The PDK used here is ASAP7 with modified .lib files: the timing, capacitance and power values were changed, while the .lef, .gds and wire RC files are unchanged. All results below are for the modified .lib, and differ from what the original PDK gives.

### src/rtl/queue_fifo.sv
// queue_fifo: 8-entry, 8-bit FIFO driven by board push/pop buttons.
// The head byte is shown on two active-low 7-segment digits, and the
// empty/full flags drive LEDs. Each raw button is synchronized to clk and
// reduced to exactly one single-cycle pulse per press.
module queue_fifo #(
    parameter int DEPTH = 8,
    parameter int AW    = 3
) (
    input  logic          clk,
    input  logic          reset,
    input  logic [7:0]    Din,
    input  logic          push_btn,
    input  logic          pop_btn,
    output logic [7:0]    Dout,
    output logic [AW:0]   count,
    output logic          empty,
    output logic          full,
    output logic [6:0]    LED1,
    output logic [6:0]    LED2
);

    localparam logic [6:0] SEG_DASH = 7'b0111111;

    // Bit 0 of these vectors is the push button, bit 1 is the pop button.
    logic [1:0] sync1;
    logic [1:0] sync2;
    logic [1:0] hist;
    logic [1:0] pulse;

    logic [AW-1:0] wr_ptr;
    logic [AW-1:0] rd_ptr;
    logic [7:0]    mem [DEPTH];

    logic do_push;
    logic do_pop;

    // Hex digit to active-low segment pattern, bit0 = a .. bit6 = g.
    function automatic logic [6:0] seg7(input logic [3:0] nib);
        logic [6:0] s;
        case (nib)
            4'h0: s = 7'b1000000;
            4'h1: s = 7'b1111001;
            4'h2: s = 7'b0100100;
            4'h3: s = 7'b0110000;
            4'h4: s = 7'b0011001;
            4'h5: s = 7'b0010010;
            4'h6: s = 7'b0000010;
            4'h7: s = 7'b1111000;
            4'h8: s = 7'b0000000;
            4'h9: s = 7'b0010000;
            4'hA: s = 7'b0001000;
            4'hB: s = 7'b0000011;
            4'hC: s = 7'b1000110;
            4'hD: s = 7'b0100001;
            4'hE: s = 7'b0000110;
            default: s = 7'b0001110;
        endcase
        return s;
    endfunction

    // Synchronize both buttons and turn each rising edge into one registered
    // pulse; the chain resets high so a button held through reset is ignored.
    always_ff @(posedge clk or negedge reset) begin
        if (!reset) begin
            sync1 <= 2'b11;
            sync2 <= 2'b11;
            hist  <= 2'b11;
            pulse <= 2'b00;
        end else begin
            sync1 <= {pop_btn, push_btn};
            sync2 <= sync1;
            hist  <= sync2;
            pulse <= sync2 & ~hist;
        end
    end

    // A pop on an empty queue is dropped; a push on a full queue is only
    // accepted when a pop frees the head slot in the same cycle.
    always_comb begin
        do_pop  = pulse[1] & ~empty;
        do_push = pulse[0] & (~full | do_pop);
    end

    // Pointers wrap modulo DEPTH; count alone tells full from empty.
    always_ff @(posedge clk or negedge reset) begin
        if (!reset) begin
            wr_ptr <= '0;
            rd_ptr <= '0;
            count  <= '0;
        end else begin
            if (do_push) begin
                wr_ptr <= wr_ptr + AW'(1);
            end
            if (do_pop) begin
                rd_ptr <= rd_ptr + AW'(1);
            end
            case ({do_push, do_pop})
                2'b10:   count <= count + (AW+1)'(1);
                2'b01:   count <= count - (AW+1)'(1);
                default: count <= count;
            endcase
        end
    end

    // Storage is deliberately left uncleared by reset.
    always_ff @(posedge clk) begin
        if (do_push) begin
            mem[wr_ptr] <= Din;
        end
    end

    // Status flags, head read and display decode are purely combinational.
    always_comb begin
        empty = (count == '0);
        full  = (count == (AW+1)'(DEPTH));
        Dout  = empty ? 8'h00 : mem[rd_ptr];
        LED1  = empty ? SEG_DASH : seg7(Dout[3:0]);
        LED2  = empty ? SEG_DASH : seg7(Dout[7:4]);
    end

endmodule

### config.mk
export PLATFORM = asap7
export DESIGN_NAME = queue_fifo
export DESIGN_NICKNAME = d
export VERILOG_FILES = /design/src/rtl/queue_fifo.sv
export SDC_FILE = /design/constraint.sdc
export NUM_CORES = 1
export LEC_CHECK = 0
export ABC_CLOCK_PERIOD_IN_PS = 340
export BUFFER_PORTS_ARGS = -buffer_cell BUFx4_ASAP7_75t_R
export CAP_MARGIN = 20
export CELL_PAD_IN_SITES_DETAIL_PLACEMENT = 0
export CELL_PAD_IN_SITES_GLOBAL_PLACEMENT = 1
export CORE_MARGIN = 1.2
export CORE_UTILIZATION = 43
export CORNER = TC
export DETAILED_ROUTE_END_ITERATION = 10
export GPL_TIMING_DRIVEN = 0
export PLACE_DENSITY = 0.77
export SYNTH_ARGS = -nofsm -noshare
export SYNTH_HDL_FRONTEND = slang
export SYNTH_SLANG_ARGS = --single-unit
export TC_NLDM_LIB_FILES = /design/modified/asap7sc7p5t_AO_RVT_TT_nldm_211120.lib /design/modified/asap7sc7p5t_INVBUF_RVT_TT_nldm_220122.lib /design/modified/asap7sc7p5t_OA_RVT_TT_nldm_211120.lib /design/modified/asap7sc7p5t_SIMPLE_RVT_TT_nldm_211120.lib /design/modified/asap7sc7p5t_SEQ_RVT_TT_nldm_220123.lib
### constraint.sdc
# times in ps, capacitances in fF
create_clock -name clk -period 340 [get_ports clk]
set_input_delay 85 -clock clk [delete_from_list [all_inputs] [get_ports clk]]
set_output_delay 85 -clock clk [all_outputs]
set_load 0.5 [all_outputs]
### asap7_excerpts/config.mk
# Excerpt of asap7/config.mk
# The design's config.mk overrides what is set with ?=.
export DONT_USE_CELLS          = *x1p*_ASAP7* *xp*_ASAP7*
export DONT_USE_CELLS          += SDF* ICG*
export PLACE_DENSITY ?= 0.60
export MIN_ROUTING_LAYER       ?= M2
export MIN_CLK_ROUTING_LAYER   ?= M4
export MAX_ROUTING_LAYER       ?= M7
### asap7_excerpts/tech.lef
# Excerpt of asap7/lef/asap7_tech_1x_201209.lef
LAYER M1
  TYPE ROUTING ;
  DIRECTION VERTICAL ;
  PITCH 0.036 ;
  WIDTH 0.018 ;
END M1
LAYER M2
  TYPE ROUTING ;
  DIRECTION HORIZONTAL ;
  WIDTH 0.018 ;
  PITCH 0.045 0.036 ;
END M2
LAYER M3
  TYPE ROUTING ;
  DIRECTION VERTICAL ;
  PITCH 0.036 ;
  WIDTH 0.018 ;
END M3
LAYER M4
  TYPE ROUTING ;
  DIRECTION HORIZONTAL ;
  PITCH 0.048 ;
  WIDTH 0.024 ;
END M4
LAYER M5
  TYPE ROUTING ;
  DIRECTION VERTICAL ;
  PITCH 0.048 ;
  WIDTH 0.024 ;
END M5
LAYER M6
  TYPE ROUTING ;
  DIRECTION HORIZONTAL ;
  PITCH 0.064 ;
  WIDTH 0.032 ;
END M6
LAYER M7
  TYPE ROUTING ;
  DIRECTION VERTICAL ;
  PITCH 0.064 ;
  WIDTH 0.032 ;
  TYPE ROUTING ;
  DIRECTION VERTICAL ;
END M7
# Excerpt of asap7/lef/asap7sc7p5t_28_R_1x_220121a.lef
SITE asap7sc7p5t
  CLASS CORE ;
  SIZE 0.054 BY 0.270 ;
END asap7sc7p5t
### asap7_excerpts/setRC.tcl
# Excerpt of asap7/setRC.tcl
# Resistance in kohm and capacitance in fF, per um of wire. Final timing uses extracted values instead.
set_layer_rc -layer M2 -resistance 4.62311E-02 -capacitance 1.84542E-01
set_layer_rc -layer M3 -resistance 3.63251E-02 -capacitance 1.53955E-01
set_layer_rc -layer M4 -resistance 2.03083E-02 -capacitance 1.89434E-01
set_layer_rc -layer M5 -resistance 1.93005E-02 -capacitance 1.71593E-01
set_layer_rc -layer M6 -resistance 1.18619E-02 -capacitance 1.76146E-01
set_layer_rc -layer M7 -resistance 1.25311E-02 -capacitance 1.47030E-01
set_wire_rc -signal -resistance 3.23151E-02 -capacitance 1.73323E-01
set_wire_rc -clock -resistance 5.13971E-02 -capacitance 1.44549E-01
### asap7_excerpts/modified/cells.lib
/* Modified .lib (not the original ASAP7 values) */
/* Excerpt of the modified library that the flow read. Cells: for some kinds of gate, the type with
   the most total area after synthesis (run 1). It also covers part of the worst setup path after
   layout (run 1). Some of that path's arcs have their delay table, with only the index points near
   the path's slews and loads. Where several tables fit an arc's edges, the slowest sets its delay;
   tables that set no delay on this path are left out. The other tables are samples, cut to their
   first index points. All files have the units and conditions of the first. Other cells, attributes
   and tables are omitted. */
/* /design/modified/asap7sc7p5t_AO_RVT_TT_nldm_211120.lib (modified) */
library (asap7sc7p5t_AO_RVT_TT_nldm_211120) {
  delay_model : table_lookup;
  capacitive_load_unit (1,ff);
  leakage_power_unit : "1pW";
  time_unit : "1ps";
  voltage_unit : "1V";
  input_threshold_pct_fall : 50;
  input_threshold_pct_rise : 50;
  nom_voltage : 0.7;
  output_threshold_pct_fall : 50;
  output_threshold_pct_rise : 50;
  slew_lower_threshold_pct_fall : 10;
  slew_lower_threshold_pct_rise : 10;
  slew_upper_threshold_pct_fall : 90;
  slew_upper_threshold_pct_rise : 90;
  lu_table_template (delay_template_7x7_x1) {
    variable_1 : input_net_transition;
    variable_2 : total_output_net_capacitance;
  }
  power_lut_template (power_template_7x7_x1) {
    variable_1 : input_transition_time;
    variable_2 : total_output_net_capacitance;
  }
  cell (AO21x1_ASAP7_75t_R) {
    area : 0.08748;
    leakage_power () {
      value : 133.466;
    }
    pin (Y) {
      direction : output;
      function : "(A1 * A2) + (B)";
      max_capacitance : 46.08;
      timing () {
        related_pin : "B";
        timing_sense : positive_unate;
        timing_type : combinational;
        when : "(!A1 * A2)";
        cell_fall (delay_template_7x7_x1) {
          index_1 ("5, 10");
          index_2 ("0.72, 1.44, 2.88");
          values ( \
            "16.4399, 18.8503, 23.011", \
            "17.4261, 19.8368, 23.995" \
          );
        }
      }
      internal_power () {
        related_pin : "B";
        when : "(!A1 * !A2)";
        rise_power (power_template_7x7_x1) {
          index_1 ("5, 10, 20");
          index_2 ("0.72, 1.44, 2.88");
          values ( \
            "0.0889434, 0.0925109, 0.0954316", \
            "0.0852826, 0.0886486, 0.0916766", \
            "0.0816957, 0.0845325, 0.0883538" \
          );
        }
      }
    }
    pin (A1) {
      direction : input;
      capacitance : 0.472621;
    }
    pin (A2) {
      direction : input;
      capacitance : 0.484517;
    }
    pin (B) {
      direction : input;
      capacitance : 0.485126;
    }
  }
}
/* /design/modified/asap7sc7p5t_INVBUF_RVT_TT_nldm_220122.lib (modified) */
library (asap7sc7p5t_INVBUF_RVT_TT_nldm_211120) {
  lu_table_template (delay_template_7x7_x1) {
    variable_1 : input_net_transition;
    variable_2 : total_output_net_capacitance;
  }
  cell (BUFx2_ASAP7_75t_R) {
    area : 0.0729;
    leakage_power () {
      value : 236.017;
    }
    pin (Y) {
      direction : output;
      function : "A";
      max_capacitance : 92.16;
      timing () {
        related_pin : "A";
        timing_sense : positive_unate;
        timing_type : combinational;
        cell_fall (delay_template_7x7_x1) {
          index_1 ("5, 10");
          index_2 ("1.44, 2.88, 5.76");
          values ( \
            "12.9283, 15.0624, 18.7463", \
            "14.108, 16.2573, 19.9417" \
          );
        }
      }
    }
    pin (A) {
      direction : input;
      capacitance : 0.475508;
    }
  }
  cell (INVx1_ASAP7_75t_R) {
    area : 0.04374;
    leakage_power () {
      value : 58.321;
    }
    pin (Y) {
      direction : output;
      function : "!A";
      max_capacitance : 46.08;
    }
    pin (A) {
      direction : input;
      capacitance : 0.60133;
    }
  }
  cell (INVx5_ASAP7_75t_R) {
    area : 0.10206;
    pin (Y) {
      direction : output;
      function : "!A";
      max_capacitance : 184.32;
      timing () {
        related_pin : "A";
        timing_sense : negative_unate;
        timing_type : combinational;
        cell_rise (delay_template_7x7_x1) {
          index_1 ("5, 10, 20");
          index_2 ("2.88, 5.76");
          values ( \
            "5.40852, 7.52423", \
            "6.99792, 9.16727", \
            "9.25244, 12.1327" \
          );
        }
      }
    }
    pin (A) {
      direction : input;
      capacitance : 2.82027;
    }
  }
}
/* /design/modified/asap7sc7p5t_OA_RVT_TT_nldm_211120.lib (modified) */
library (asap7sc7p5t_OA_RVT_TT_nldm_211120) {
  lu_table_template (delay_template_7x7_x1) {
    variable_1 : input_net_transition;
    variable_2 : total_output_net_capacitance;
  }
  cell (OA21x2_ASAP7_75t_R) {
    area : 0.10206;
    leakage_power () {
      value : 284.515;
    }
    pin (Y) {
      direction : output;
      function : "(A1 * B) + (A2 * B)";
      max_capacitance : 92.16;
      timing () {
        related_pin : "A1";
        timing_sense : positive_unate;
        timing_type : combinational;
        cell_rise (delay_template_7x7_x1) {
          index_1 ("5, 10");
          index_2 ("1.44, 2.88, 5.76");
          values ( \
            "13.6727, 16.0633, 20.2125", \
            "14.6585, 17.0475, 21.1916" \
          );
        }
      }
    }
    pin (A1) {
      direction : input;
      capacitance : 0.454841;
    }
    pin (A2) {
      direction : input;
      capacitance : 0.479611;
    }
    pin (B) {
      direction : input;
      capacitance : 0.469576;
    }
  }
}
/* /design/modified/asap7sc7p5t_SIMPLE_RVT_TT_nldm_211120.lib (modified) */
library (asap7sc7p5t_SIMPLE_RVT_TT_nldm_211120) {
  lu_table_template (delay_template_7x7_x1) {
    variable_1 : input_net_transition;
    variable_2 : total_output_net_capacitance;
  }
  power_lut_template (power_template_7x7_x1) {
    variable_1 : input_transition_time;
    variable_2 : total_output_net_capacitance;
  }
  cell (AND2x2_ASAP7_75t_R) {
    area : 0.08748;
    leakage_power () {
      value : 121.327;
    }
    pin (Y) {
      direction : output;
      function : "(A * B)";
      max_capacitance : 92.16;
    }
    pin (A) {
      direction : input;
      capacitance : 0.391494;
    }
    pin (B) {
      direction : input;
      capacitance : 0.426321;
    }
  }
  cell (AND3x1_ASAP7_75t_R) {
    area : 0.08748;
    pin (Y) {
      direction : output;
      function : "(A * B * C)";
      max_capacitance : 46.08;
      timing () {
        related_pin : "B";
        timing_sense : positive_unate;
        timing_type : combinational;
        cell_fall (delay_template_7x7_x1) {
          index_1 ("5, 10");
          index_2 ("0.72, 1.44, 2.88");
          values ( \
            "9.43891, 11.1699, 14.3426", \
            "10.6341, 12.3723, 15.5494" \
          );
        }
      }
    }
    pin (A) {
      direction : input;
      capacitance : 0.477702;
    }
    pin (B) {
      direction : input;
      capacitance : 0.447942;
    }
    pin (C) {
      direction : input;
      capacitance : 0.447355;
    }
  }
  cell (FAx1_ASAP7_75t_R) {
    area : 0.20412;
    leakage_power () {
      value : 350.112;
    }
    pin (CON) {
      direction : output;
      function : "(!A * !B) + (!A * !CI) + (!B * !CI)";
      max_capacitance : 46.08;
      timing () {
        related_pin : "A";
        timing_sense : negative_unate;
        timing_type : combinational;
        cell_rise (delay_template_7x7_x1) {
          index_1 ("5, 10, 20");
          index_2 ("0.72, 1.44");
          values ( \
            "14.3777, 18.5953", \
            "15.5753, 19.8332", \
            "17.7183, 21.9708" \
          );
        }
      }
    }
    pin (SN) {
      direction : output;
      function : "(A * B * !CI) + (A * !B * CI) + (!A * B * CI) + (!A * !B * !CI)";
      max_capacitance : 46.08;
    }
    pin (A) {
      direction : input;
      capacitance : 1.79042;
    }
    pin (B) {
      direction : input;
      capacitance : 1.95678;
    }
    pin (CI) {
      direction : input;
      capacitance : 1.46457;
    }
  }
  cell (NAND2x1_ASAP7_75t_R) {
    area : 0.08748;
    leakage_power () {
      value : 142.327;
    }
    pin (Y) {
      direction : output;
      function : "(!A) + (!B)";
      max_capacitance : 46.08;
      timing () {
        related_pin : "B";
        timing_sense : negative_unate;
        timing_type : combinational;
        cell_fall (delay_template_7x7_x1) {
          index_1 ("5, 10, 20");
          index_2 ("0.72, 1.44, 2.88");
          values ( \
            "6.00052, 7.96699, 11.7955", \
            "7.49223, 9.45254, 13.2613", \
            "9.39854, 12.0601, 16.326" \
          );
        }
      }
      internal_power () {
        related_pin : "B";
        rise_power (power_template_7x7_x1) {
          index_1 ("5, 10");
          index_2 ("0.72, 1.44, 2.88");
          values ( \
            "0.145421, 0.151206, 0.155891", \
            "0.1397, 0.144233, 0.149475" \
          );
        }
      }
    }
    pin (A) {
      direction : input;
      capacitance : 0.653521;
    }
    pin (B) {
      direction : input;
      capacitance : 0.653618;
    }
  }
  cell (NOR2x1_ASAP7_75t_R) {
    area : 0.08748;
    leakage_power () {
      value : 81.2422;
    }
    pin (Y) {
      direction : output;
      function : "(!A * !B)";
      max_capacitance : 46.08;
    }
    pin (A) {
      direction : input;
      capacitance : 0.801088;
    }
    pin (B) {
      direction : input;
      capacitance : 0.813744;
    }
  }
  cell (NOR2x2_ASAP7_75t_R) {
    area : 0.1458;
    pin (Y) {
      direction : output;
      function : "(!A * !B)";
      max_capacitance : 92.16;
      timing () {
        related_pin : "B";
        timing_sense : negative_unate;
        timing_type : combinational;
        cell_rise (delay_template_7x7_x1) {
          index_1 ("10, 20");
          index_2 ("1.44, 2.88");
          values ( \
            "9.79205, 12.7447", \
            "12.3039, 15.8499" \
          );
        }
      }
    }
    pin (A) {
      direction : input;
      capacitance : 1.54463;
    }
    pin (B) {
      direction : input;
      capacitance : 1.64066;
    }
  }
  cell (OR2x2_ASAP7_75t_R) {
    area : 0.08748;
    pin (Y) {
      direction : output;
      function : "(A) + (B)";
      max_capacitance : 92.16;
      timing () {
        related_pin : "B";
        timing_sense : positive_unate;
        timing_type : combinational;
        cell_rise (delay_template_7x7_x1) {
          index_1 ("5, 10, 20");
          index_2 ("1.44, 2.88");
          values ( \
            "17.1677, 20.4288", \
            "18.7987, 22.1171", \
            "22.015, 25.246" \
          );
        }
      }
    }
    pin (A) {
      direction : input;
      capacitance : 0.344568;
    }
    pin (B) {
      direction : input;
      capacitance : 0.35412;
    }
  }
  cell (OR3x1_ASAP7_75t_R) {
    area : 0.08748;
    leakage_power () {
      value : 156.083;
    }
    pin (Y) {
      direction : output;
      function : "(A) + (B) + (C)";
      max_capacitance : 46.08;
    }
    pin (A) {
      direction : input;
      capacitance : 0.402226;
    }
    pin (B) {
      direction : input;
      capacitance : 0.376082;
    }
    pin (C) {
      direction : input;
      capacitance : 0.376277;
    }
  }
  cell (TIEHIx1_ASAP7_75t_R) {
    area : 0.04374;
    leakage_power () {
      value : 1.14865;
    }
    pin (H) {
      direction : output;
      function : "1";
    }
  }
  cell (XNOR2x2_ASAP7_75t_R) {
    area : 0.16038;
    leakage_power () {
      value : 340.613;
    }
    pin (Y) {
      direction : output;
      function : "(A * B) + (!A * !B)";
      max_capacitance : 92.16;
      timing () {
        related_pin : "A";
        timing_sense : positive_unate;
        timing_type : combinational;
        when : "B";
        cell_rise (delay_template_7x7_x1) {
          index_1 ("5, 10");
          index_2 ("1.44, 2.88, 5.76");
          values ( \
            "18.3222, 21.4143, 26.7245", \
            "19.2882, 22.3799, 27.6912" \
          );
        }
      }
    }
    pin (A) {
      direction : input;
      capacitance : 0.953202;
    }
    pin (B) {
      direction : input;
      capacitance : 0.921541;
    }
  }
}
/* /design/modified/asap7sc7p5t_SEQ_RVT_TT_nldm_220123.lib (modified) */
library (asap7sc7p5t_SEQ_RVT_TT_nldm_220123) {
  lu_table_template (delay_template_7x7) {
    variable_1 : input_net_transition;
    variable_2 : total_output_net_capacitance;
  }
  power_lut_template (passive_power_template_7x1) {
    variable_1 : input_transition_time;
  }
  cell (DFFASRHQNx1_ASAP7_75t_R) {
    area : 0.37908;
    pin (QN) {
      direction : output;
      function : "IQN";
      max_capacitance : 46.08;
      timing () {
        related_pin : "CLK";
        timing_sense : non_unate;
        timing_type : rising_edge;
        cell_fall (delay_template_7x7) {
          index_1 ("10, 20, 40");
          index_2 ("0.72, 1.44");
          values ( \
            "52.407, 58.0622", \
            "55.6636, 61.3204", \
            "61.1519, 66.8154" \
          );
        }
      }
    }
    pin (CLK) {
      direction : input;
      capacitance : 0.3194;
    }
    pin (D) {
      direction : input;
      capacitance : 0.387559;
    }
    pin (RESETN) {
      direction : input;
      capacitance : 0.510455;
    }
    pin (SETN) {
      direction : input;
      capacitance : 0.74482;
    }
    ff (IQN,IQNN) {
      clear : "!SETN";
      clocked_on : "CLK";
      next_state : "!D";
      preset : "!RESETN";
    }
  }
  cell (DFFHQNx1_ASAP7_75t_R) {
    area : 0.2916;
    leakage_power () {
      value : 199.871;
    }
    pin (QN) {
      direction : output;
      function : "IQN";
      max_capacitance : 46.08;
    }
    pin (CLK) {
      direction : input;
      capacitance : 0.327568;
      internal_power () {
        when : "(!D * !QN)";
        fall_power (passive_power_template_7x1) {
          index_1 ("5, 10, 20");
          values ( \
            "0.430378, 0.427804, 0.423379" \
          );
        }
      }
    }
    pin (D) {
      direction : input;
      capacitance : 0.385587;
    }
    ff (IQN,IQNN) {
      clocked_on : "CLK";
      next_state : "!D";
    }
  }
}
Results with the modified .lib:
**Word-level counts from Yosys, hierarchy flattened**

Memory sizes are Yosys's and may differ from the RTL's.
Cells that the tools add are included.

- Reductions and logical operators: 2
- Add/sub/neg operators: 4
- Muxes and demuxes: 6
- Bitwise logic cells: 7
- Equal/unequal tests: 3

Operators by type and width:

| operator | number |
|---|---|
| $mux W7 | 2 |
| $mux W8 | 1 |
| $pmux W4 S2 | 1 |
| $add A3 B1 Y3 const B | 2 |
| $add A4 B1 Y4 const B | 1 |
| $eq A4 B4 Y1 const B | 1 |
| $logic_not A4 Y1 | 1 |
| $sub A4 B1 Y4 const B | 1 |
| $and A1 B1 Y1 | 2 |
| $and A2 B2 Y2 | 1 |
| $eq A2 B1 Y1 const B | 1 |
| $eq A2 B2 Y1 const B | 1 |
| $mux W1 | 2 |
| $not A1 Y1 | 2 |
| $not A2 Y2 | 1 |
| $reduce_bool A2 Y1 | 1 |
| $or A1 B1 Y1 | 1 |

- Bits of input ports: 12
- Output and inout bits: 28
- Memory bits (writable): 64
- Register bits after elaboration: 18
- Memories: 3
- Word-level logic and storage cells: 32
- Bits in read-only memories: 224

Memory list:

| memory | words | width | rd ports | clocked after memory_dff | wr ports | line | text |
|---|---|---|---|---|---|---|---|
| (name not given) | 16 | 7 | 1 | 0 | 0 | 40 | `case (nib)` |
| (name not given) | 16 | 7 | 1 | 0 | 0 | 40 |  |
| mem | 8 | 8 | 1 | 0 | 1 | 32 | `logic [7:0] mem [DEPTH];` |

**Longest topological paths before layout**

Gate-level depths: netlist (run 1).

- Depth after elaboration: 7
- Mapped depth: 13
- Depth with buffers taken out: 9

**Worst setup path before layout (run 1)**

No wires, ideal clock.

- Path kind: register -> output
- Start point: reg rd_ptr[0]
- End point: out LED2[0]
- Slack: -3.8 ps
- Buffers on the path: 3
- Cell stages (with the launch flop): 10
- Data arrival time: 258.8 ps
- Cell sequence: DFFASRHQNx1 -> BUFx12f -> BUFx3 -> OA211x2 -> OR3x1 -> NAND2x2 -> XNOR2x2 -> OA211x2 -> OR3x1 -> BUFx3

- Cells in the longest elaborated chain, start to end: 4

RTL lines:

| item | line | text |
|---|---|---|
| start, declared | 31 | `logic [AW-1:0] rd_ptr;` |
| start signal, assigned | 95 | `rd_ptr <= rd_ptr + AW'(1);` |
| $mem_v2 Z8 W8 | n/a |  |
| $mux W8 | 116 | `Dout = empty ? 8'h00 : mem[rd_ptr];` |
| $mem_v2 Z16 W7 | n/a |  |
| $mux W7 | 118 | `LED2 = empty ? SEG_DASH : seg7(Dout[7:4]);` |
| end, declared | 19 | `output logic [6:0] LED2` |

No other way between the ends.

**Final worst setup path (run 1)**

- Start point: reg rd_ptr[0]
- End point: out LED1[6]

- Cells in the longest elaborated chain, start to end: 4

RTL lines:

| item | line | text |
|---|---|---|
| $mem_v2 Z8 W8 | n/a |  |
| $mux W8 | 116 |  |
| $mem_v2 Z16 W7 | n/a |  |
| $mux W7 | 117 | `LED1 = empty ? SEG_DASH : seg7(Dout[3:0]);` |
| end, declared | 18 | `output logic [6:0] LED1,` |

No other way between the ends.

**The excerpt's cells in the synthesized netlist (run 1)**

Cells by type:

| cell type | number | area of all instances (µm²) |
|---|---|---|
| DFFHQNx1 | 64 | 18.662 |
| DFFASRHQNx1 | 18 | 6.823 |
| NAND2x1 | 69 | 6.036 |
| AO21x1 | 53 | 4.636 |
| OA21x2 | 36 | 3.674 |
| NOR2x1 | 40 | 3.499 |
| AND2x2 | 24 | 2.100 |
| BUFx2 | 25 | 1.822 |
| OR3x1 | 18 | 1.575 |
| INVx1 | 30 | 1.312 |
| XNOR2x2 | 8 | 1.283 |
| AND3x1 | 12 | 1.050 |
| FAx1 | 1 | 0.204 |
| OR2x2 | 2 | 0.175 |
| NOR2x2 | 1 | 0.146 |
| INVx5 | 1 | 0.102 |
| TIEHIx1 | 1 | 0.044 |
| other types (27) | 88 | 11.125 |
| total | 491 | 64.269 |

**Cell delays on the worst setup path of the routed design (run 1)**

Extracted parasitics: loads include the wires, and delays are computed at the effective capacitance, not at the whole load.

- Path kind: register -> output
- Clock arrival at the launching flip-flop: 41.7 ps

Arcs:

| cell type | pins | edges | input wire delay (ps) | input transition (ps) | fanout | load (fF) | arc delay (ps) |
|---|---|---|---|---|---|---|---|
| DFFASRHQNx1 | CLK -> QN | rise -> fall | 0.0 | 14.7 | 1 | 1.18 | 57.5 |
| BUFx12 | A -> Y | fall -> fall | 0.1 | 24.3 | 9 | 13.86 | 23.1 |
| INVx5 | A -> Y | fall -> rise | 1.4 | 13.7 | 2 | 1.82 | 6.9 |
| BUFx6f | A -> Y | rise -> rise | 0.1 | 6.7 | 5 | 6.11 | 12.0 |
| NAND2x1 | B -> Y | rise -> fall | 1.4 | 10.7 | 1 | 0.48 | 6.9 |
| AO33x2 | A3 -> Y | fall -> fall | 0.0 | 8.0 | 2 | 2.30 | 35.7 |
| NOR2x2 | B -> Y | fall -> rise | 0.3 | 14.8 | 2 | 1.03 | 10.0 |
| OR2x2 | B -> Y | rise -> rise | 0.0 | 11.0 | 1 | 1.13 | 18.4 |
| BUFx6f | A -> Y | rise -> rise | 0.1 | 9.5 | 2 | 3.69 | 11.7 |
| INVx5 | A -> Y | rise -> fall | 0.3 | 7.1 | 6 | 4.92 | 6.5 |
| AND3x1 | B -> Y | fall -> fall | 0.3 | 8.2 | 1 | 0.54 | 9.8 |
| AO21x1 | B -> Y | fall -> fall | 0.0 | 4.8 | 1 | 0.46 | 15.5 |
| AO32x1 | B1 -> Y | fall -> fall | 0.0 | 6.4 | 1 | 0.70 | 22.4 |
| BUFx2 | A -> Y | fall -> fall | 0.1 | 9.2 | 1 | 0.59 | 12.6 |
| BUFx4 | A -> Y | fall -> fall | 0.0 | 4.8 | 1 | 0.66 | 16.3 |

- Data arrival time: 311.6 ps
- Data required time: 255.0 ps
- Slack: -56.6 ps

Results with the modified .lib:
==> flow_metrics.env, run 1 <==
export IMPL_status="finished, violations left"
export IMPL_violations="setup timing"
export IMPL_ys_types=44
export IMPL_layout_commonest_cell="DFFHQNx1"
export IMPL_ant_nets=0
export IMPL_synth_async_reset_ratio_pct=22.0
export IMPL_fin_nets=607
export IMPL_num_fill_cells=784
export IMPL_ctsRootBufferMaster="BUFx4"
export IMPL_relSlewSlack_pct=82.4
export IMPL_antennaDiodeCount=0
export IMPL_dieArea_sq_um=214
export IMPL_end_kind="output port"
export IMPL_synthFlopType="DFFHQNx1"
export IMPL_required_ps=255
export IMPL_hp_class="input pin to asynchronous set/reset pin"
export IMPL_yosysWarnings=1
export IMPL_dpl_cell_count=635
export IMPL_rows=44
export IMPL_vias=4580
export IMPL_grt_pass1_vias=4326
export IMPL_cts_tree="built"
export IMPL_crit_fanout=9
export IMPL_placed_cell_area_sq_um=71.5
export IMPL_grt_pass1_wl_um=2090
export IMPL_die_w_um=14.6
export IMPL_cts_buffer_depth=2
export IMPL_grt_ovfl_total=0
export IMPL_synth_avg_cell_area_sq_um=0.131
export IMPL_synth_area_sq_um=64.3
export IMPL_arrival_ps=312
export IMPL_min_period_ps=397
export IMPL_grt_max_degree=19
export IMPL_drc=0
export IMPL_clkTransAtPathRegs_ps=15
export IMPL_area_growth_pct=23.3
export IMPL_worst_pin_slew_ps=56.3
export IMPL_cts_buffers=9
export IMPL_wire_per_inst_um=1.90
export IMPL_clock_sinks=82
export IMPL_initial_core_util_pct=44.5
export IMPL_critPathMaxStageDelay_ps=57
export IMPL_hold_violations=0
export IMPL_final_cell_mix="64 x DFFHQNx1, 62 x NAND2x1, 53 x AO21x1"
export IMPL_grt_use_total_pct=7.73
export IMPL_fp_coreArea_sq_um=144
export IMPL_drive_above_1_share_pct=42.4
export IMPL_io_pins=40
export IMPL_numPortBuffers=39
export IMPL_path_cells="BUFx12, INVx5, BUFx6f, NAND2x1, AO33x2, NOR2x2, OR2x2, BUFx6f, INVx5, AND3x1, AO21x1, AO32x1, BUFx2, BUFx4"
export IMPL_critPathLaunchType="register"
export IMPL_cp_slowest_cell="DFFASRHQNx1"
export IMPL_rsz0062_at_grt="true"
export IMPL_cts_htree_levels=3
export IMPL_drtIter0Drc=117
export IMPL_cts_hold_buf=0
export IMPL_hpwlAfterDp_um=910
export IMPL_drv_slew=0
export IMPL_period_share_pct=117
export IMPL_syn_inst=491
export IMPL_die_h_um=14.6
export IMPL_vias_per_cell=6.67
export IMPL_fmax_mhz=2520
export IMPL_setup_slack_ps=-56.6
export IMPL_drt_pass1_iterations=4
export IMPL_stdcell_count=687
export IMPL_setup_violations=19
export IMPL_totalWireLength_um=1300
export IMPL_path_class="register to output port"
export IMPL_insertion_delay_ps=42
export IMPL_seq_area_frac_synth_pct=39.7
export IMPL_cap_violations=0
export IMPL_final_cell_area_sq_um=79.2
export IMPL_ys_ff_latch=82
export IMPL_skew_ps=2.49
export IMPL_place_gp_congestion=0.550
-- what timing repair did --
item | CTS | global route
gates cloned | 1 | 1
setup buffers | 36 | 2
gates resized for setup | 69 | 11
pin swaps | 19 | 3
setup endpoints to repair | 22 | 22
hold endpoints to repair | 0 | 0
-- path summary, 6_finish.rpt --
kind | start | end | slack (ps) | depth (start not counted)
setup / recovery | rd_ptr[0] | LED1[6] | -57 | 14
hold / removal | reset | pulse[0] | 36 | 1
setup reg to reg | count[3] | mem[3][7] | 72 | 9
hold reg to reg | sync1[0] | sync2[0] | 44 | 1
max in group asynchronous | reset | sync1[0] | 278 | 1
min in group clk | pop_btn | sync1[1] | 44 | 1
-- flip-flops by register name, indices dropped and copies added, names as in the netlist --
name / count
hist: 2
pulse: 2
mem: 64
rd_ptr: 3
wr_ptr: 3
sync2: 2
sync1: 2
count: 4
-- cell usage after synthesis, drive strengths merged (3+ instances only) --
cell type	number	share of area, %
AO22	3	0.61
DFFASRHQN	18	11
OR4	3	0.48
AO21	54	7.4
AOI21	6	1.1
INV	35	2.7
BUF	43	6.2
OAI21	6	1.1
OA211	15	2.7
AOI221	5	1.6
OR3	18	2.5
AO33	3	0.68
XNOR2	9	2.3
AND2	26	3.7
NAND2	74	11
AND3	13	1.8
DFFHQN	64	29
OA21	36	5.7
NOR2	41	5.7
AND4	4	0.64
-- area by class of cell --
cell class	instances	area, sq um	area share (%)
Clock buffer	11	1.15	1.45
Buffer	40	4.51	5.69
Tie cell	18	0.787	0.994
Tap cell	88	2.57	3.24
Sequential cell	82	25.5	32.2
Timing Repair Buffer	78	8.75	11.0
Multi-Input combinational cell	330	33.8	42.7
Clock inverter	5	0.350	0.442
Inverter	35	1.84	2.32
-- metrics by stage --
step / TNS, ps / utilization [%] / hold WS (ps) / worst slack [ps]
after floorplan: 0 / - / 43.6 / 0.128
final: -697 / 54.9 / 36.2 / -56.6
after CTS: -706 / 54.4 / 35.8 / -57.6
after detailed placement: -389 / 49.6 / 44.7 / -48.1
after global routing: -909 / 54.9 / 33.7 / -66.3
after global placement: -361 / 49.6 / 44.2 / -44.9
-- cell families (layout without fill, tap and decap cells) --
kind of cell / count (synthesis) / after routing / share of synthesized area [%]
fa+ha+maj: 2 / 2 / 0.522
buf+inv: 78 / 169 / 8.85
flops: 82 / 82 / 39.7
xor+xnor: 9 / 9 / 2.27
compound gates: 138 / 138 / 23.1
other cells: 1 / 18 / 0.0681
simple gates: 181 / 181 / 25.5
-- layer usage --
layer  GRT usage (%)  up-vias  wire length [um]
M1                 -     1817                 -
M2              17.6     2545               533
M3              15.8      183               664
M4              1.89       35                76
M5              2.22        0                29
M6                 0        0                 0
M7                 0        -                 0
-- critical path: cells and delay by family (launching register included) --
kind / cells / cell delay (ps)
AOI/OAI and AO/OA: 3 / 74
DFF: 1 / 57
buffers and inverters: 7 / 89
and+or+nand+nor: 4 / 45
Power of run 1 is left out: the tool's default activity adds up to more than one toggle a clock period on the data nets, which glitch-free logic cannot reach.
==> run 2, diff against run 1 <==
--- a/config.mk
+++ b/config.mk
@@ -10,6 +10,7 @@
 export CAP_MARGIN = 20
 export CELL_PAD_IN_SITES_DETAIL_PLACEMENT = 0
 export CELL_PAD_IN_SITES_GLOBAL_PLACEMENT = 1
+export CORE_ASPECT_RATIO = 0.8
 export CORE_MARGIN = 1.2
 export CORE_UTILIZATION = 43
 export CORNER = TC
Results with the modified .lib:
==> run 2 against run 1 <==
Net effect:
- the flow still finishes with violations (setup timing)
- sequential share of layout area down 1.1 points
- flip-flop and latch count unchanged
- maximum frequency down 0.95%
- setup slack worse by 3.8 ps
- via count up 2.0%
- die area up 0.17%
- critical endpoint is now LED1[0]
- hold slack better by 1.4 ps
- global-route usage about the same
==> flow_metrics.env, run 2 (same netlist as run 1, synthesis figures left out) <==
export IMPL_clkTransAtPathRegs_ps=15
export IMPL_wire_per_inst_um=2.00
export IMPL_vias=4673
export IMPL_initial_core_util_pct=44.9
export IMPL_m2Wirelength_um=577
export IMPL_min_period_ps=400
export IMPL_status="finished, violations left"
export IMPL_arrival_ps=315
export IMPL_final_cell_area_sq_um=82.0
export IMPL_insertion_delay_ps=42
export IMPL_numPortBuffers=39
export IMPL_vias_per_cell=6.80
export IMPL_die_h_um=13.3
export IMPL_setup_slack_ps=-60.4
export IMPL_route_m3_wl_um=654
export IMPL_rr_endpoint="mem[3][7]"
export IMPL_cts_htree_levels=3
export IMPL_setup_violations=21
export IMPL_grt_max_degree=19
export IMPL_required_ps=255
export IMPL_wl_m4_um=118
export IMPL_ctsRootBufferMaster="BUFx4"
export IMPL_rows=39
export IMPL_rsz0062_at_grt="true"
export IMPL_area_growth_pct=27.5
export IMPL_grt_ovfl_total=0
export IMPL_drive_above_1_share_pct=44.0
export IMPL_grt_pass1_wl_um=2090
export IMPL_r2r_setup_slack_ps=78
export IMPL_reg2reg_depth=10
export IMPL_layout_commonest_cell="DFFHQNx1"
export IMPL_largest_reg_flops=64
export IMPL_crit_fanout=7
export IMPL_max_flop_register="mem"
export IMPL_fp_coreArea_sq_um=143
export IMPL_cap_violations=0
export IMPL_antennaDiodeCount=0
export IMPL_drtIter0Drc=111
export IMPL_totalWireLength_um=1370
export IMPL_critPathLaunchType="register"
export IMPL_grt_use_total_pct=7.70
export IMPL_hpwlAfterDp_um=913
export IMPL_hold_violations=0
export IMPL_die_w_um=16.1
export IMPL_end_kind="output port"
export IMPL_worst_pin_slew_ps=53.4
export IMPL_clock_sinks=82
export IMPL_place_gp_congestion=0.547
export IMPL_cts_buffer_depth=2
export IMPL_path_class="register to output port"
export IMPL_drt_pass1_iterations=4
export IMPL_io_pins=40
export IMPL_fmax_mhz=2500
export IMPL_hp_class="input pin to asynchronous set/reset pin"
export IMPL_grt_pass1_vias=4041
export IMPL_fin_nets=619
export IMPL_cts_tree="built"
export IMPL_period_share_pct=118
export IMPL_violations="setup timing"
export IMPL_top_regs="mem: 64 flops, count: 4 flops"
export IMPL_cts_buffers=9
export IMPL_skew_ps=2.99
export IMPL_dieArea_sq_um=214
export IMPL_cts_hold_buf=0
export IMPL_drc=0
export IMPL_r2r_start="count[3]"
export IMPL_placed_cell_area_sq_um=71.2
export IMPL_ant_nets=0
export IMPL_relSlewSlack_pct=83.3
export IMPL_drv_slew=0
export IMPL_final_cell_mix="64 x DFFHQNx1, 59 x NAND2x1, 53 x AO21x1"
-- run 2: cell count changes in the layout (fill, tap and decap cells not counted), moves of 2 or more --
cell and change:
BUFx4 -5, BUFx3 -3, INVx3 -3, NAND2x1 -3
BUFx8 +2, NAND2x2 +3, BUFx6f +11, BUFx4f +4
BUFx12f +4
-- run 2: how the worst max path moves through the flow --
stage / start / end / depth (start not counted)
floorplan: rd_ptr[0] / LED2[0] / 9
global placement: count[1] / LED2[0] / 10
detailed placement: count[1] / LED2[0] / 10
CTS: rd_ptr[0] / LED1[3] / 11
global route: rd_ptr[0] / LED1[0] / 12
finish: rd_ptr[0] / LED1[0] / 12
-- run 2: per-layer routing --
| metal | vias up | part of all wire, % | GRT usage (%) |
|---|---|---|---|
| M1 | 1838 | - | - |
| M2 | 2581 | 42 | 18.7 |
| M3 | 232 | 48 | 14.9 |
| M4 | 22 | 8.6 | 2.61 |
| M5 | 0 | 1.5 | 1.30 |
| M6 | 0 | 0 | 0 |
| M7 | - | 0 | 0 |
-- run 2: final cells by class --
cell class,count,area [sq um]
fill,776,61.3
multi-input combinational,330,34.1
sequential,82,25.5
timing repair buffer,94,11.3
buffer,36,4.46
tap,78,2.27
inverter,35,1.84
clock buffer,13,1.66
tie,18,0.787
clock inverter,1,0.0583
-- run 2: stage by stage --
stage,TNS [ps],cells,hold WS (ps),worst slack (ps),utilization [%]
finish,-836,687,37.6,-60.4,57.2
global route,-1068,687,35.5,-71.0,57.2
CTS,-798,679,37.1,-59.3,56.0
detailed placement,-394,625,44.4,-48.1,49.7
global placement,-386,625,43.8,-48.3,49.7
floorplan,0,508,43.6,0.128,-
-- run 2: critical path, stage by stage (launching register included) --
cell and delay (ps):
DFFASRHQNx1 61, BUFx12 24, BUFx12f 16, BUFx12f 11, OA211x2 19, OR3x1 29
AND3x4 20, BUFx6f 13, BUFx6f 11, XNOR2x1 14, AO21x1 15, AO22x2 20
BUFx6f 11
-- run 2: repair_timing --
item                                    in CTS  in global routing
endpoints found under the setup margin      22                 22
gates resized for setup                     89                 24
setup buffers                               41                  8
gates cloned                                 5                  1
pin swaps                                   40                 31
Power of run 2 is left out for the same reason.
==> run 3, diff against run 2 <==
--- a/config.mk
+++ b/config.mk
@@ -5,7 +5,7 @@
 export SDC_FILE = /design/constraint.sdc
 export NUM_CORES = 1
 export LEC_CHECK = 0
-export ABC_CLOCK_PERIOD_IN_PS = 340
+export ABC_CLOCK_PERIOD_IN_PS = 350
 export BUFFER_PORTS_ARGS = -buffer_cell BUFx4_ASAP7_75t_R
 export CAP_MARGIN = 20
 export CELL_PAD_IN_SITES_DETAIL_PLACEMENT = 0
==> constraint.sdc (replaced) <==
# times in ps, capacitances in fF
create_clock -name clk -period 350 [get_ports clk]
set_input_delay 87.5 -clock clk [delete_from_list [all_inputs] [get_ports clk]]
set_output_delay 87.5 -clock clk [all_outputs]
set_load 0.5 [all_outputs]
Results with the modified .lib:
==> run 3 against run 2 <==
Net effect:
- global-route usage increased by 0.16 points
- hold slack improved by 1.7 ps
- non-clock buffer count increased by 7
- clock skew decreased by 0.60 ps
- die area unchanged
- highest routed layer unchanged
- via count increased by 0.26%
- flip-flop and latch count unchanged
- setup slack improved by 12 ps
- critical path depth increased by 1
- the run still ends with setup timing unresolved
==> flow_metrics.env, run 3 (same netlist as run 1, synthesis figures left out) <==
export IMPL_arrival_ps=311
export IMPL_rows=39
export IMPL_use_m3_pct=15.3
export IMPL_critPathBufInv=6
export IMPL_end_kind="output port"
export IMPL_antennaDiodeCount=0
export IMPL_ant_nets=0
export IMPL_rr_endpoint="mem[3][6]"
export IMPL_m4_usage_pct=2.34
export IMPL_fp_coreArea_sq_um=143
export IMPL_status="finished, violations left"
export IMPL_die_w_um=16.1
export IMPL_fin_setup_tns_ps=-631
export IMPL_initial_core_util_pct=44.9
export IMPL_ctsRootBufferMaster="BUFx4"
export IMPL_critPathMaxStageDelay_ps=61
export IMPL_io_pins=40
export IMPL_ff_latch_area_sq_um=25.5
export IMPL_cts_buffers=9
export IMPL_totalWireLength_um=1360
export IMPL_setup_violations=18
export IMPL_place_gp_congestion=0.554
export IMPL_use_m2_pct=18.9
export IMPL_setup_slack_ps=-48.0
export IMPL_layout_commonest_cell="DFFHQNx1"
export IMPL_vias=4685
export IMPL_wire_per_inst_um=1.95
export IMPL_top_usage_layer="M2"
export IMPL_multiInputGateArea_sq_um=34.0
export IMPL_path_class="register to output port"
export IMPL_cpLargestDelayFamily="buffers and inverters"
export IMPL_fin_nets=626
export IMPL_r2r_start="count[3]"
export IMPL_largest_reg_flops=64
export IMPL_dieArea_sq_um=214
export IMPL_grt_max_degree=19
export IMPL_r2r_setup_slack_ps=88
export IMPL_reg2reg_depth=10
export IMPL_critPathLaunchType="register"
export IMPL_grt_pass1_vias=4279
export IMPL_clkTransAtPathRegs_ps=14
export IMPL_path_cells="BUFx12, INVx5, BUFx3, NAND2x1, AO33x2, NOR2x2, OR2x2, BUFx6f, INVx5, OR4x1, OA211x2, OAI21x1, BUFx4f"
export IMPL_drtIter0Drc=64
export IMPL_clock_sinks=82
export IMPL_top_regs="mem: 64 flops, count: 4 flops"
export IMPL_grt_use_total_pct=7.86
export IMPL_area_growth_pct=28.0
export IMPL_insertion_delay_ps=42
export IMPL_cts_buffer_depth=2
export IMPL_crit_top_cell="INVx5"
export IMPL_drt_pass1_iterations=4
export IMPL_violations="setup timing"
export IMPL_grt_ovfl_total=0
export IMPL_min_period_ps=398
export IMPL_grt_pass1_wl_um=2150
export IMPL_drive_above_1_share_pct=44.5
export IMPL_period_share_pct=114
export IMPL_worst_pin_slew_ps=47.6
export IMPL_skew_ps=2.40
export IMPL_cp_slowest_cell="DFFASRHQNx1"
export IMPL_drc=0
export IMPL_cap_violations=0
export IMPL_hold_violations=0
export IMPL_required_ps=263
export IMPL_hp_class="input pin to asynchronous set/reset pin"
export IMPL_final_cell_mix="64 x DFFHQNx1, 59 x NAND2x1, 53 x AO21x1"
export IMPL_die_h_um=13.3
export IMPL_max_flop_register="mem"
export IMPL_cts_tree="built"
export IMPL_drv_slew=0
export IMPL_numPortBuffers=39
export IMPL_num_fill_cells=746
export IMPL_fmax_mhz=2510
export IMPL_hpwlAfterDp_um=916
export IMPL_rsz0062_at_grt="true"
export IMPL_relSlewSlack_pct=85.1
export IMPL_vias_per_cell=6.73
export IMPL_cts_htree_levels=3
export IMPL_crit_fanout=5
## run 3: per-layer routing
layer	vias to the layer above	wire length, um
M1	1855	-
M2	2596	579
M3	211	662
M4	23	92
M5	0	25
M6	0	0
M7	-	0
## run 3: how the worst max path moves through the flow
| stage | depth (start not counted) | slack, ps | endpoint | start |
|---|---|---|---|---|
| finish | 13 | -48 | LED1[3] | rd_ptr[0] |
| global route | 13 | -61 | LED1[3] | rd_ptr[0] |
| CTS | 11 | -50 | LED2[0] | rd_ptr[0] |
| detailed placement | 10 | -42 | LED2[0] | count[2] |
| global placement | 10 | -41 | LED2[0] | count[2] |
| floorplan | 9 | 4 | LED2[0] | rd_ptr[0] |
## run 3: through the flow
step,cells,worst slack (ps),hold slack [ps],utilization (%),cell area (sq um)
floorplan,508,3.68,43.6,-,65.0
global placement,625,-41.2,43.7,49.7,71.3
detailed placement,625,-41.5,44.5,49.7,71.3
CTS,680,-50.3,38.4,55.7,79.8
global route,696,-61.1,37.1,57.4,82.3
finish,696,-48.0,39.3,57.4,82.3
## run 3: what timing repair did
item,in CTS,in global routing
pin swaps,34,33
hold buffers,0,0
gates cloned,3,0
gates resized for setup,89,26
setup buffers,43,18
setup endpoints to repair,22,22
## run 3: cell type report
type                    count  share of cell area [%]
well taps                  78                    2.76
plain buffers              36                    5.42
inverters                  35                    2.22
multi-input cells         330                    41.3
flip-flops and latches     82                    31.0
clock inverters             4                   0.319
clock buffers              12                    1.86
tie cells                  18                   0.957
repair buffers            101                    14.2
Power of run 3 is left out for the same reason.
